`src/rtl/ucdp_afifo_pktwr_pkg.sv`:
```
// Shared types for the ucdp_afifo packet writer.
package ucdp_afifo_pktwr_pkg;

    typedef enum logic [1:0] {
        IDLE       = 2'd0,
        WAIT_SPACE = 2'd1,
        BURST      = 2'd2
    } pktwr_state_t;

endpackage

```
`src/rtl/ucdp_afifo_pktwr.sv`:
```
// Source-domain packet writer: holds one packet until the afifo has room for all of it,
// then writes it as back-to-back beats, lowest beat first.
module ucdp_afifo_pktwr
    import ucdp_afifo_pktwr_pkg::*;
#(
    parameter int unsigned dwidth_p = 8,
    parameter int unsigned awidth_p = 4,
    parameter int unsigned beats_p  = 4,
    localparam int unsigned lwidth_p = $clog2(beats_p + 1)
) (
    input  logic                          src_clk_i,
    input  logic                          src_rst_an_i,
    input  logic                          pkt_valid_i,
    output logic                          pkt_ready_o,
    input  logic [beats_p*dwidth_p-1:0]   pkt_data_i,
    input  logic [lwidth_p-1:0]           pkt_len_i,
    output logic                          fifo_wr_en_o,
    output logic [dwidth_p-1:0]           fifo_wr_data_o,
    input  logic                          fifo_wr_full_i,
    input  logic [awidth_p-1:0]           fifo_wr_space_avail_i,
    output logic                          busy_o
);

    localparam int unsigned cwidth_p = (awidth_p > lwidth_p) ? awidth_p : lwidth_p;

    if (beats_p < 1 || beats_p > (1 << (awidth_p - 1))) begin : g_beats_check
        $fatal(1, "ucdp_afifo_pktwr: beats_p must be within 1..FIFO depth");
    end

    pktwr_state_t                state_q, state_d;
    logic [beats_p*dwidth_p-1:0] shift_q, shift_d;
    logic [lwidth_p-1:0]         cnt_q, cnt_d;
    logic [lwidth_p-1:0]         eff_len;
    logic                        space_ok;

    assign eff_len  = (pkt_len_i > lwidth_p'(beats_p)) ? lwidth_p'(beats_p) : pkt_len_i;
    assign space_ok = cwidth_p'(fifo_wr_space_avail_i) >= cwidth_p'(cnt_q);

    always_ff @(posedge src_clk_i or negedge src_rst_an_i) begin
        if (!src_rst_an_i) begin
            state_q <= IDLE;
            shift_q <= '0;
            cnt_q   <= '0;
        end else begin
            state_q <= state_d;
            shift_q <= shift_d;
            cnt_q   <= cnt_d;
        end
    end

    always_comb begin
        state_d      = state_q;
        shift_d      = shift_q;
        cnt_d        = cnt_q;
        pkt_ready_o  = 1'b0;
        fifo_wr_en_o = 1'b0;
        case (state_q)
            IDLE: begin
                pkt_ready_o = 1'b1;
                if (pkt_valid_i) begin
                    shift_d = pkt_data_i;
                    cnt_d   = eff_len;
                    // zero-length packets are consumed without leaving IDLE
                    if (eff_len != '0) begin
                        state_d = WAIT_SPACE;
                    end
                end
            end
            WAIT_SPACE: begin
                if (space_ok) begin
                    state_d = BURST;
                end
            end
            BURST: begin
                fifo_wr_en_o = ~fifo_wr_full_i;
                if (!fifo_wr_full_i) begin
                    shift_d = shift_q >> dwidth_p;
                    cnt_d   = cnt_q - lwidth_p'(1);
                    if (cnt_q == lwidth_p'(1)) begin
                        state_d = IDLE;
                    end
                end
            end
            default: state_d = IDLE;
        endcase
    end

    assign fifo_wr_data_o = shift_q[dwidth_p-1:0];
    assign busy_o         = (state_q != IDLE);

endmodule
```
`config.mk`:
```
export PLATFORM = asap7
export DESIGN_NAME = ucdp_afifo_pktwr
export DESIGN_NICKNAME = d
export VERILOG_FILES = /design/src/rtl/ucdp_afifo_pktwr_pkg.sv /design/src/rtl/ucdp_afifo_pktwr.sv
export SDC_FILE = /design/constraint.sdc
export NUM_CORES = 1
export LEC_CHECK = 0
export ABC_AREA = 0
export BUFFER_PORTS_ARGS = -buffer_cell BUFx2_ASAP7_75t_R
export CORE_MARGIN = 2
export CORE_UTILIZATION = 35
export CORNER = WC
export DETAILED_ROUTE_END_ITERATION = 8
export GPL_TIMING_DRIVEN = 0
export HOLD_SLACK_MARGIN = 6.0
export PLACE_DENSITY_LB_ADDON = 0.2
export SLEW_MARGIN = 20
export SYNTH_ARGS = -nofsm -noshare
export SYNTH_HDL_FRONTEND = slang
export SYNTH_SLANG_ARGS = --single-unit
export TNS_END_PERCENT = 50
```
`constraint.sdc`:
```
# times in ps, capacitances in fF
create_clock -name src_clk_i -period 469 [get_ports src_clk_i]
set_input_delay 0 -clock src_clk_i [delete_from_list [all_inputs] [get_ports src_clk_i]]
set_output_delay 0 -clock src_clk_i [all_outputs]
set_load 5 [all_outputs]
```
==> out/results.ini, run 1 <==
[status]
status=completed

[logic_synthesis]
syn_area_um2=31.3
seq_area_frac_synth=0.448
synthArstFlopShare=1.00
synth_cell_types=31
synth_top_area_share=0.448
syn-mean-instance-area_um2=0.138
synth_area_leaders=DFFASRHQNx1 (45%), OA211x2 (9.3%), AOI21x1 (8.9%), OR3x1 (7.5%), INVx1 (6.0%)
netlist_instances=227
yosys_register_bits=37
yosysWarnings=1
synthFlopType=DFFASRHQNx1
synth_top_cell_by_area=DFFASRHQNx1

[floorplan]
die_h_um=13.5
ios=54
core_region_area_um2=86.3
rows=34
die_w_um=13.5
dieArea_um2=181
initial_core_util=0.363

[timing]
setup_violations=0
grt_setup_unrepaired=false
finalClockSkew_ps=9.32
worst_slew_pin_slew_ps=173
slew_violations=0
fin_crit_sh=0.865
hold_viol=0
period_needed_ps=406
max_freq_mhz=2460
slew_headroom=0.459
tns_ps=0

[detailed_routing]
dr.pass1.iters=3
m4_length_um=56
viasPerCell=5.64
drt_first_iter_violations=66
routed_wl_um=770
wl_per_cell_um=1.61
ant_nets=0
m2_length_um=308
routed-via-count=2701
drc=0
wl_m3_um=368

[layout]
areaGrowthSynthToFinish_pct=46.8
n_antenna_cell=0
final_nets=453
drive_gt1_frac=0.526

[flow_run]
cap_viol_max_count=0

[clock_network]
postCtsResizedCells=0
tritoncts=done
cts_setup_buffers=0
clock_latency_ps=82
cts_root_buf=BUFx2
h-tree-depth=2
clkTransAtPathRegs_ps=59
cts_max_path_buffers=2
cts_sinks=37
holdBufCountCts=85
numCtsBuffers=5

[power]
ir_worst_vdd_uv=2700
cellPowerDensity_nw_per_um2=10100
totalPowerFinal_mw=0.466
total_leakage_power_nw=444

[global_route]
grt_pass1_vias=2617
grt-ovfl-total=0
grt_use_m4=0.0182
top_usage_layer=M2
use_m2=0.111
grt_use_total=0.0521
use_m3=0.106
grt_max_degree=38
grt_pass1_wl_um=1240

[place]
portBuffers=53
place_congestion=0.535
dp.final_hpwl_um=541

[worst_setup_path]
arrival_ps=459
crit_type=flop to flop
worstSetupEndpointType=flop
path_max_fanout=10
cp.required_ps=523
start_kind=flop

[worst_hold_path]
worst_hold_path_type=input pin to flop

final cells by class:
class                      instances  area (um2)
buffer                            31        2.96
clock buffer                       7       0.773
clock inverter                     1      0.0875
fill                             496        40.3
inverter                          46        2.10
multi-input combinational        112        12.2
sequential                        37        14.0
tap                               68        1.98
tie                               37        1.62
timing repair buffer             140        10.2
stage by stage:
step	cell area (um2)	hold WS [ps]	utilization	instances	setup WS [ps]
3_3_place_gp	38.7	49.0	0.449	384	104
5_1_grt	45.9	8.43	0.533	479	45.4
6_report	45.9	6.92	0.533	479	63.3
2_1_floorplan	32.9	-28.2	-	263	125
3_5_place_dp	38.7	48.8	0.449	384	104
4_1_cts	45.8	6.66	0.531	477	64.2
registers in the layout (all words and copies together) (netlist names):
| name | flops |
|---|---|
| state_q | 2 |
| cnt_q | 3 |
| shift_q | 32 |
routing by layer:
layer,vias up,share of wire
M6,0,0
M7,-,0
M2,1458,0.40
M5,2,0.048
M3,125,0.48
M1,1084,-
M4,32,0.073
synth_stat cells, types with 2 or more instances:
cell type / n
AND2x2: 2
AND2x4: 2
AO21x1: 3
AO22x1: 2
AO32x1: 9
AOI21x1: 24
BUFx2: 17
BUFx3: 6
BUFx4f: 3
BUFx6f: 4
DFFASRHQNx1: 37
INVx1: 43
INVx2: 2
NAND2x1: 4
NOR2x1: 2
OA211x2: 25
OAI21x1: 2
OR3x1: 27
kinds of logic (layout without fill, tap and decap cells):
family / after synthesis / after routing / share of synthesized area
buffers and inverters: 77 / 225 / 0.162
AOI/OAI and AO/OA: 69 / 69 / 0.259
and+or+nand+nor: 42 / 42 / 0.126
DFF: 37 / 37 / 0.448
adders and majority gates: 1 / 1 / 0.00419
other: 1 / 37 / 0.00140
critical path: stages, from the launching register on:
cell and delay [ps]:
DFFASRHQNx1 125, AND2x4 47, OAI21x1 57, BUFx6f 55, AO32x1 41, BUFx2 27, BUFx2 23
path summary, 6_finish.rpt:
kind,to,start,slack [ps],depth (start not counted)
max,shift_q[31],state_q[1],63,6
min,cnt_q[1],pkt_len_i[2],7,6
max reg2reg,shift_q[31],state_q[1],63,6
min reg2reg,shift_q[11],shift_q[11],80,1
max in group asynchronous,shift_q[31],src_rst_an_i,390,5
min in group asynchronous,shift_q[2],src_rst_an_i,26,5
where the power goes:
group	total [mW]	internal [mW]	switching [mW]	leakage, nW
clock	0.0491	0.0234	0.0256	14.6
sequential	0.156	0.129	0.0271	92.9
combinational	0.261	0.133	0.128	336
placed cells by master (no fill, tap or decap), types with 2 or more instances in the layout:
cell / n
AND2x4: 2
BUFx2: 161
AO32x1: 9
BUFx6f: 4
BUFx4f: 3
INVx2: 2
AO21x1: 3
OAI21x1: 2
OR3x1: 27
AOI21x1: 24
AND2x2: 2
AO22x1: 2
OA211x2: 25
INVx1: 43
NOR2x1: 2
TIEHIx1: 37
BUFx3: 7
DFFASRHQNx1: 37
NAND2x1: 4
BUFx10: 2
Power figures use the tool's default switching activity.
==> inputs of run 2 (changes only) <==
--- a/config.mk
+++ b/config.mk
@@ -8,7 +8,7 @@
 export ABC_AREA = 0
 export BUFFER_PORTS_ARGS = -buffer_cell BUFx2_ASAP7_75t_R
 export CORE_MARGIN = 2
-export CORE_UTILIZATION = 35
+export CORE_UTILIZATION = 55
 export CORNER = WC
 export DETAILED_ROUTE_END_ITERATION = 8
 export GPL_TIMING_DRIVEN = 0
==> run 2 against run 1 <==
Clock skew decreased by 1.4 ps. Non-clock buffer count fell by 1. Flip-flop and latch count is the same. First-iteration DRC count grew 32%. Core utilization rose by 30 points. Wire length grew 4.3%. Die area fell by 26%. Global-route usage rose by 2.1 points. Sequential power is essentially flat. Largest power group unchanged.
==> out/results.ini, run 2 (synthesis gave the netlist of run 1 again) <==
[status]
status=completed

[detailed_routing]
dr.pass1.iters=4  ; +1
viasPerCell=6.14  ; +8.9%
wl_per_cell_um=1.74  ; +8.1%
drt_first_iter_violations=87  ; +32%
routed_wl_um=803  ; +4.3%
drc=0  ; unchanged
ant_nets=0  ; unchanged
routed-via-count=2838  ; +5.1%

[global_route]
top_usage_layer=M3
grt_max_degree=38  ; unchanged
grt_use_m4=0.0248  ; +0.00658
grt-ovfl-total=0  ; unchanged
grt_use_total=0.0732  ; +0.0211
use_m2=0.137  ; +0.0268
use_m3=0.164  ; +0.0583
grt_pass1_vias=2747  ; +5.0%
grt_pass1_wl_um=1290  ; +4.2%

[timing]
period_needed_ps=413  ; +7.44 ps
grt_setup_unrepaired=false
holdWs_ps=8.68  ; +1.76 ps
finalClockSkew_ps=7.94  ; -1.39 ps
max_freq_mhz=2420  ; -1.8%
tns_ps=0  ; unchanged
slew_headroom=0.631  ; +0.171
hold_viol=0  ; unchanged
worst_slew_pin_slew_ps=118  ; -54.9 ps
setup_violations=0  ; unchanged
fin_crit_sh=0.881  ; +0.0159
slew_violations=0  ; unchanged

[floorplan]
die_w_um=11.5  ; -14%
rows=27  ; -21%
die_h_um=11.5  ; -14%
initial_core_util=0.576  ; +0.213
core_region_area_um2=54.3  ; -37%
ios=54  ; unchanged
dieArea_um2=133  ; -26%

[clock_network]
clock_latency_ps=79  ; -3 ps
cts_sinks=37  ; unchanged
h-tree-depth=2  ; unchanged
numCtsBuffers=5  ; unchanged
cts_max_path_buffers=2  ; unchanged
cts_root_buf=BUFx2
tritoncts=done
clkTransAtPathRegs_ps=51  ; -8 ps

[layout]
n_antenna_cell=0  ; unchanged
final_nets=452  ; -0.22%
final_cell_mix=BUFx2 (159), INVx1 (43), DFFASRHQNx1 (37), TIEHIx1 (37), OR3x1 (27)
final_area_um2=45.4  ; -1.3%
regMostFlops=shift_q
final_common_cell=BUFx2
reg.largest.list=shift_q (32), cnt_q (3), state_q (2)
largest_reg_flops=32  ; unchanged
drive_gt1_frac=0.522  ; -0.00349
areaGrowthSynthToFinish_pct=44.9

[worst_setup_path]
reg2regPathDepth=6  ; unchanged
crit_chain=AND2x4 > OAI21x1 > BUFx6f > AO32x1 > BUFx2 > BUFx2
path_max_fanout=10  ; unchanged
max_stage_delay_ps=124  ; about the same
timing.rr.start=state_q[1]
crit_top_cell=BUFx2
crit_type=flop to flop
cp.required_ps=522  ; about the same
reg2reg_slack_ps=56  ; -7 ps
worstSetupEndpointType=flop
arrival_ps=467  ; +7 ps
timing.rr.end=shift_q[29]
crit_slowest_cell=DFFASRHQNx1
start_kind=flop

[power]
total_leakage_power_nw=442  ; -0.47%
comb_power_share=0.575  ; +0.015
netSwitchingFraction=0.396  ; +0.00878
cellPowerDensity_nw_per_um2=10100  ; -0.29%
power_switching_mw=0.182  ; +0.68%
clkPwrFrac=0.083  ; -0.022
intPower_mw=0.277  ; -3.0%
ir_worst_vdd_uv=2810  ; +4.0%
pwr-share-seq=0.342  ; +0.008

[worst_hold_path]
worstHoldStart=fifo_wr_full_i
min_path_cells=3  ; -3
min_to=state_q[1]
worst_hold_path_type=input pin to flop

[place]
placed_cell_area_um2=38.3  ; -1.1%
dp.final_hpwl_um=521  ; -3.9%
portBuffers=53  ; unchanged
place_congestion=0.537  ; +0.37%

[flow_run]
cap_viol_max_count=0  ; unchanged

## run 2: worst max-delay path, delay by kind of cell (launching register included)
kind	cells	cell delay, ps
simple gates	1	48
compound gates	2	102
flops	1	124
buf+inv	3	110
## run 2: how the worst max path moves through the flow
| stage | slack, ps | start | to |
|---|---|---|---|
| final | 56 | state_q[1] | shift_q[29] |
| after global routing | 43 | state_q[1] | shift_q[29] |
| after CTS | 66 | state_q[1] | shift_q[31] |
| after detailed placement | 99 | state_q[1] | shift_q[29] |
| after global placement | 107 | state_q[1] | shift_q[31] |
| after floorplan | 125 | state_q[1] | shift_q[0] |
## run 2: power groups by stage
stage / combinational [mW] / clock (mW) / sequential (mW)
2_1_floorplan: 0.204 / 0 / 0.155
3_3_place_gp: 0.237 / 0 / 0.158
3_5_place_dp: 0.241 / 0 / 0.159
4_1_cts: 0.258 / 0.0381 / 0.156
5_1_grt: 0.276 / 0.0396 / 0.159
6_report: 0.264 / 0.0382 / 0.157
## run 2: routing by layer
layer / wire, um / share of wire
M6: 0 / 0
M2: 247 / 0.31
M4: 88 / 0.11
M5: 39 / 0.049
M7: 0 / 0
M3: 428 / 0.53
## run 2: repair_timing
| item | in CTS | in global routing |
|---|---|---|
| hold buffers | 81 | 3 |
| hold endpoints to repair | 73 | 8 |
| gates resized for setup | 0 | 0 |
| setup buffers | 0 | 0 |
## run 2: cell type report
class | instances | area, um2
well taps | 54 | 1.57
flip-flops and latches | 37 | 14.0
clock buffers | 6 | 0.569
plain buffers | 31 | 2.96
multi-input cells | 112 | 12.2
inverters | 46 | 2.10
repair buffers | 139 | 10.3
tie cells | 37 | 1.62
fillers | 238 | 8.97
## run 2: metrics by stage
stage | setup WS, ps | util | power, mW | cells
6_report | 55.8 | 0.835 | 0.459 | 462
5_1_grt | 42.9 | 0.835 | 0.475 | 462
4_1_cts | 65.7 | 0.824 | 0.453 | 457
3_5_place_dp | 99.2 | 0.705 | 0.400 | 370
3_3_place_gp | 107 | 0.705 | 0.395 | 370
2_1_floorplan | 125 | - | 0.358 | 263
==> inputs of run 3 (changes only) <==
--- a/config.mk
+++ b/config.mk
@@ -8,7 +8,7 @@
 export ABC_AREA = 0
 export BUFFER_PORTS_ARGS = -buffer_cell BUFx2_ASAP7_75t_R
 export CORE_MARGIN = 2
-export CORE_UTILIZATION = 55
+export CORE_UTILIZATION = 25
 export CORNER = WC
 export DETAILED_ROUTE_END_ITERATION = 8
 export GPL_TIMING_DRIVEN = 0
==> constraint.sdc (replaced) <==
# times in ps, capacitances in fF
create_clock -name src_clk_i -period 480 [get_ports src_clk_i]
set_input_delay 0 -clock src_clk_i [delete_from_list [all_inputs] [get_ports src_clk_i]]
set_output_delay 0 -clock src_clk_i [all_outputs]
set_load 5 [all_outputs]
==> run 3 against run 2 <==
Hold slack lost 1.1 ps. Largest cell class unchanged. Flip-flop and latch count is the same. Die area grew 73%. Clock-buffer cell count grew 1. Sequential power shrank 3%. Setup slack gained 37 ps. First-iteration DRC count shrank 69%. Core utilization shrank 45 points.
==> out/results.ini, run 3 (synthesis gave the netlist of run 1 again) <==
[worst_setup_path]
arrival_ps=440  ; -26 ps
cp.required_ps=534  ; +11 ps
start_kind=flop
crit_type=flop to flop
worstSetupEndpointType=flop
reg2reg_slack_ps=93  ; +37 ps
path_max_fanout=10  ; unchanged

[detailed_routing]
m2_length_um=330  ; +34%
ant_nets=0  ; unchanged
routed_wl_um=792  ; -1.4%
wl_m3_um=369  ; -14%
viasPerCell=5.48  ; -11%
dr.pass1.iters=3  ; -1
m4_length_um=56  ; -36%
drt_first_iter_violations=27  ; -69%
routed-via-count=2676  ; -5.7%
wl_per_cell_um=1.62  ; -6.6%
drc=0  ; unchanged

[global_route]
grt_max_degree=15  ; -61%
grt-ovfl-total=0  ; unchanged
grt_pass1_vias=2615  ; -4.8%
grt_pass1_wl_um=1280  ; -0.85%
grt_use_total=0.0429  ; -0.0303

[place]
portBuffers=53  ; unchanged
place_ws_ps=115  ; +15.3 ps
place_congestion=0.553  ; +3.0%
dp.final_hpwl_um=602  ; +16%

[floorplan]
initial_core_util=0.261  ; -0.316
die_h_um=15.2  ; +32%
die_w_um=15.2  ; +32%
ios=54  ; unchanged
dieArea_um2=231  ; +73%
rows=40  ; +48%
core_region_area_um2=120  ; +120%

[timing]
fin_crit_sh=0.806  ; -0.0754
worst_slew_pin_slew_ps=106  ; -12.4 ps
slew_headroom=0.669  ; +0.0386
holdWs_ps=7.56  ; -1.12 ps
setup_ws_ps=93.3  ; +37.5 ps
setup_violations=0  ; unchanged
finalClockSkew_ps=5.63  ; -2.31 ps
tns_ps=0  ; unchanged
max_freq_mhz=2590  ; +6.9%
slew_violations=0  ; unchanged
grt_setup_unrepaired=false
hold_viol=0  ; unchanged
period_needed_ps=387  ; -26.5 ps

[clock_network]
postCtsResizedCells=0  ; unchanged
cts_sinks=37  ; unchanged
tritoncts=done
clock_latency_ps=80  ; about the same
cts_root_buf=BUFx4
h-tree-depth=2  ; unchanged
numCtsBuffers=5  ; unchanged
clkTransAtPathRegs_ps=31  ; -19 ps
cts_max_path_buffers=2  ; unchanged

[worst_hold_path]
worst_hold_path_type=input pin to flop

[power]
cellPowerDensity_nw_per_um2=9760  ; -3.6%
total_leakage_power_nw=444  ; +0.59%
ir_worst_vdd_uv=3820  ; +36%

[status]
status=completed

[layout]
reg.largest.list=shift_q (32), cnt_q (3), state_q (2)
final_common_cell=BUFx2
areaGrowthSynthToFinish_pct=47.7
drive_gt1_frac=0.522  ; unchanged
regMostFlops=shift_q
final_cell_mix=BUFx2 (154), INVx1 (43), DFFASRHQNx1 (37), TIEHIx1 (37), OR3x1 (27)
n_antenna_cell=0  ; unchanged
largest_reg_flops=32  ; unchanged
final_nets=451  ; -0.22%

[flow_run]
cap_viol_max_count=0  ; unchanged

[run 3: changes by cell type in the layout (fill, tap and decap cells not counted)]
| cell | change |
|---|---|
| BUFx4 | +5 |
| BUFx2 | -5 |
| BUFx8 | +1 |
| BUFx10 | -1 |
[run 3: through the flow]
step	cells	utilization	total power, mW	instance area, um2
floorplan	263	-	0.350	32.9
global placement	396	0.325	0.391	39.1
detailed placement	398	0.328	0.394	39.4
CTS	485	0.383	0.455	46.0
global route	488	0.385	0.472	46.2
finish	488	0.385	0.451	46.2
[run 3: cell type report]
type | count | area [um2]
multi-input combinational | 112 | 12.2
tap | 80 | 2.33
clock buffer | 7 | 0.758
inverter | 46 | 2.10
sequential | 37 | 14.0
tie | 37 | 1.62
fill | 644 | 73.9
buffer | 31 | 2.96
timing repair buffer | 138 | 10.3
[run 3: report_power, final]
part,total [mW],internal [mW],switching [mW]
clock,0.0450,0.0218,0.0232
sequential,0.153,0.126,0.0264
combinational,0.253,0.130,0.124
total,0.451,0.277,0.173
[run 3: path summary, 6_finish.rpt]
path / startpoint / to / depth (start not counted)
setup / recovery: state_q[1] / shift_q[29] / 6
hold / removal: pkt_data_i[17] / shift_q[17] / 5
setup reg to reg: state_q[1] / shift_q[29] / 6
hold reg to reg: shift_q[10] / shift_q[10] / 1
max in group asynchronous: src_rst_an_i / state_q[0] / 6
min in group asynchronous: src_rst_an_i / shift_q[18] / 5
[run 3: timing repair]
item / 4_1_cts / 5_1_grt
hold endpoints to repair: 73 / 3
hold buffers: 80 / 3
setup buffers: 0 / 0
[run 3: critical path, stage by stage, from the launching register on]
cell and delay [ps]:
DFFASRHQNx1 115, AND2x4 46, OAI21x1 54, BUFx6f 54, AO32x1 41, BUFx2 27
BUFx2 23
[run 3: per-layer routing]
metal,GRT usage,up-vias,share of wire
M7,0,-,0
M6,0,0,0
M5,0.0144,0,0.045
M4,0.0171,31,0.071
M3,0.0854,100,0.47
M2,0.0920,1466,0.42
M1,-,1079,-
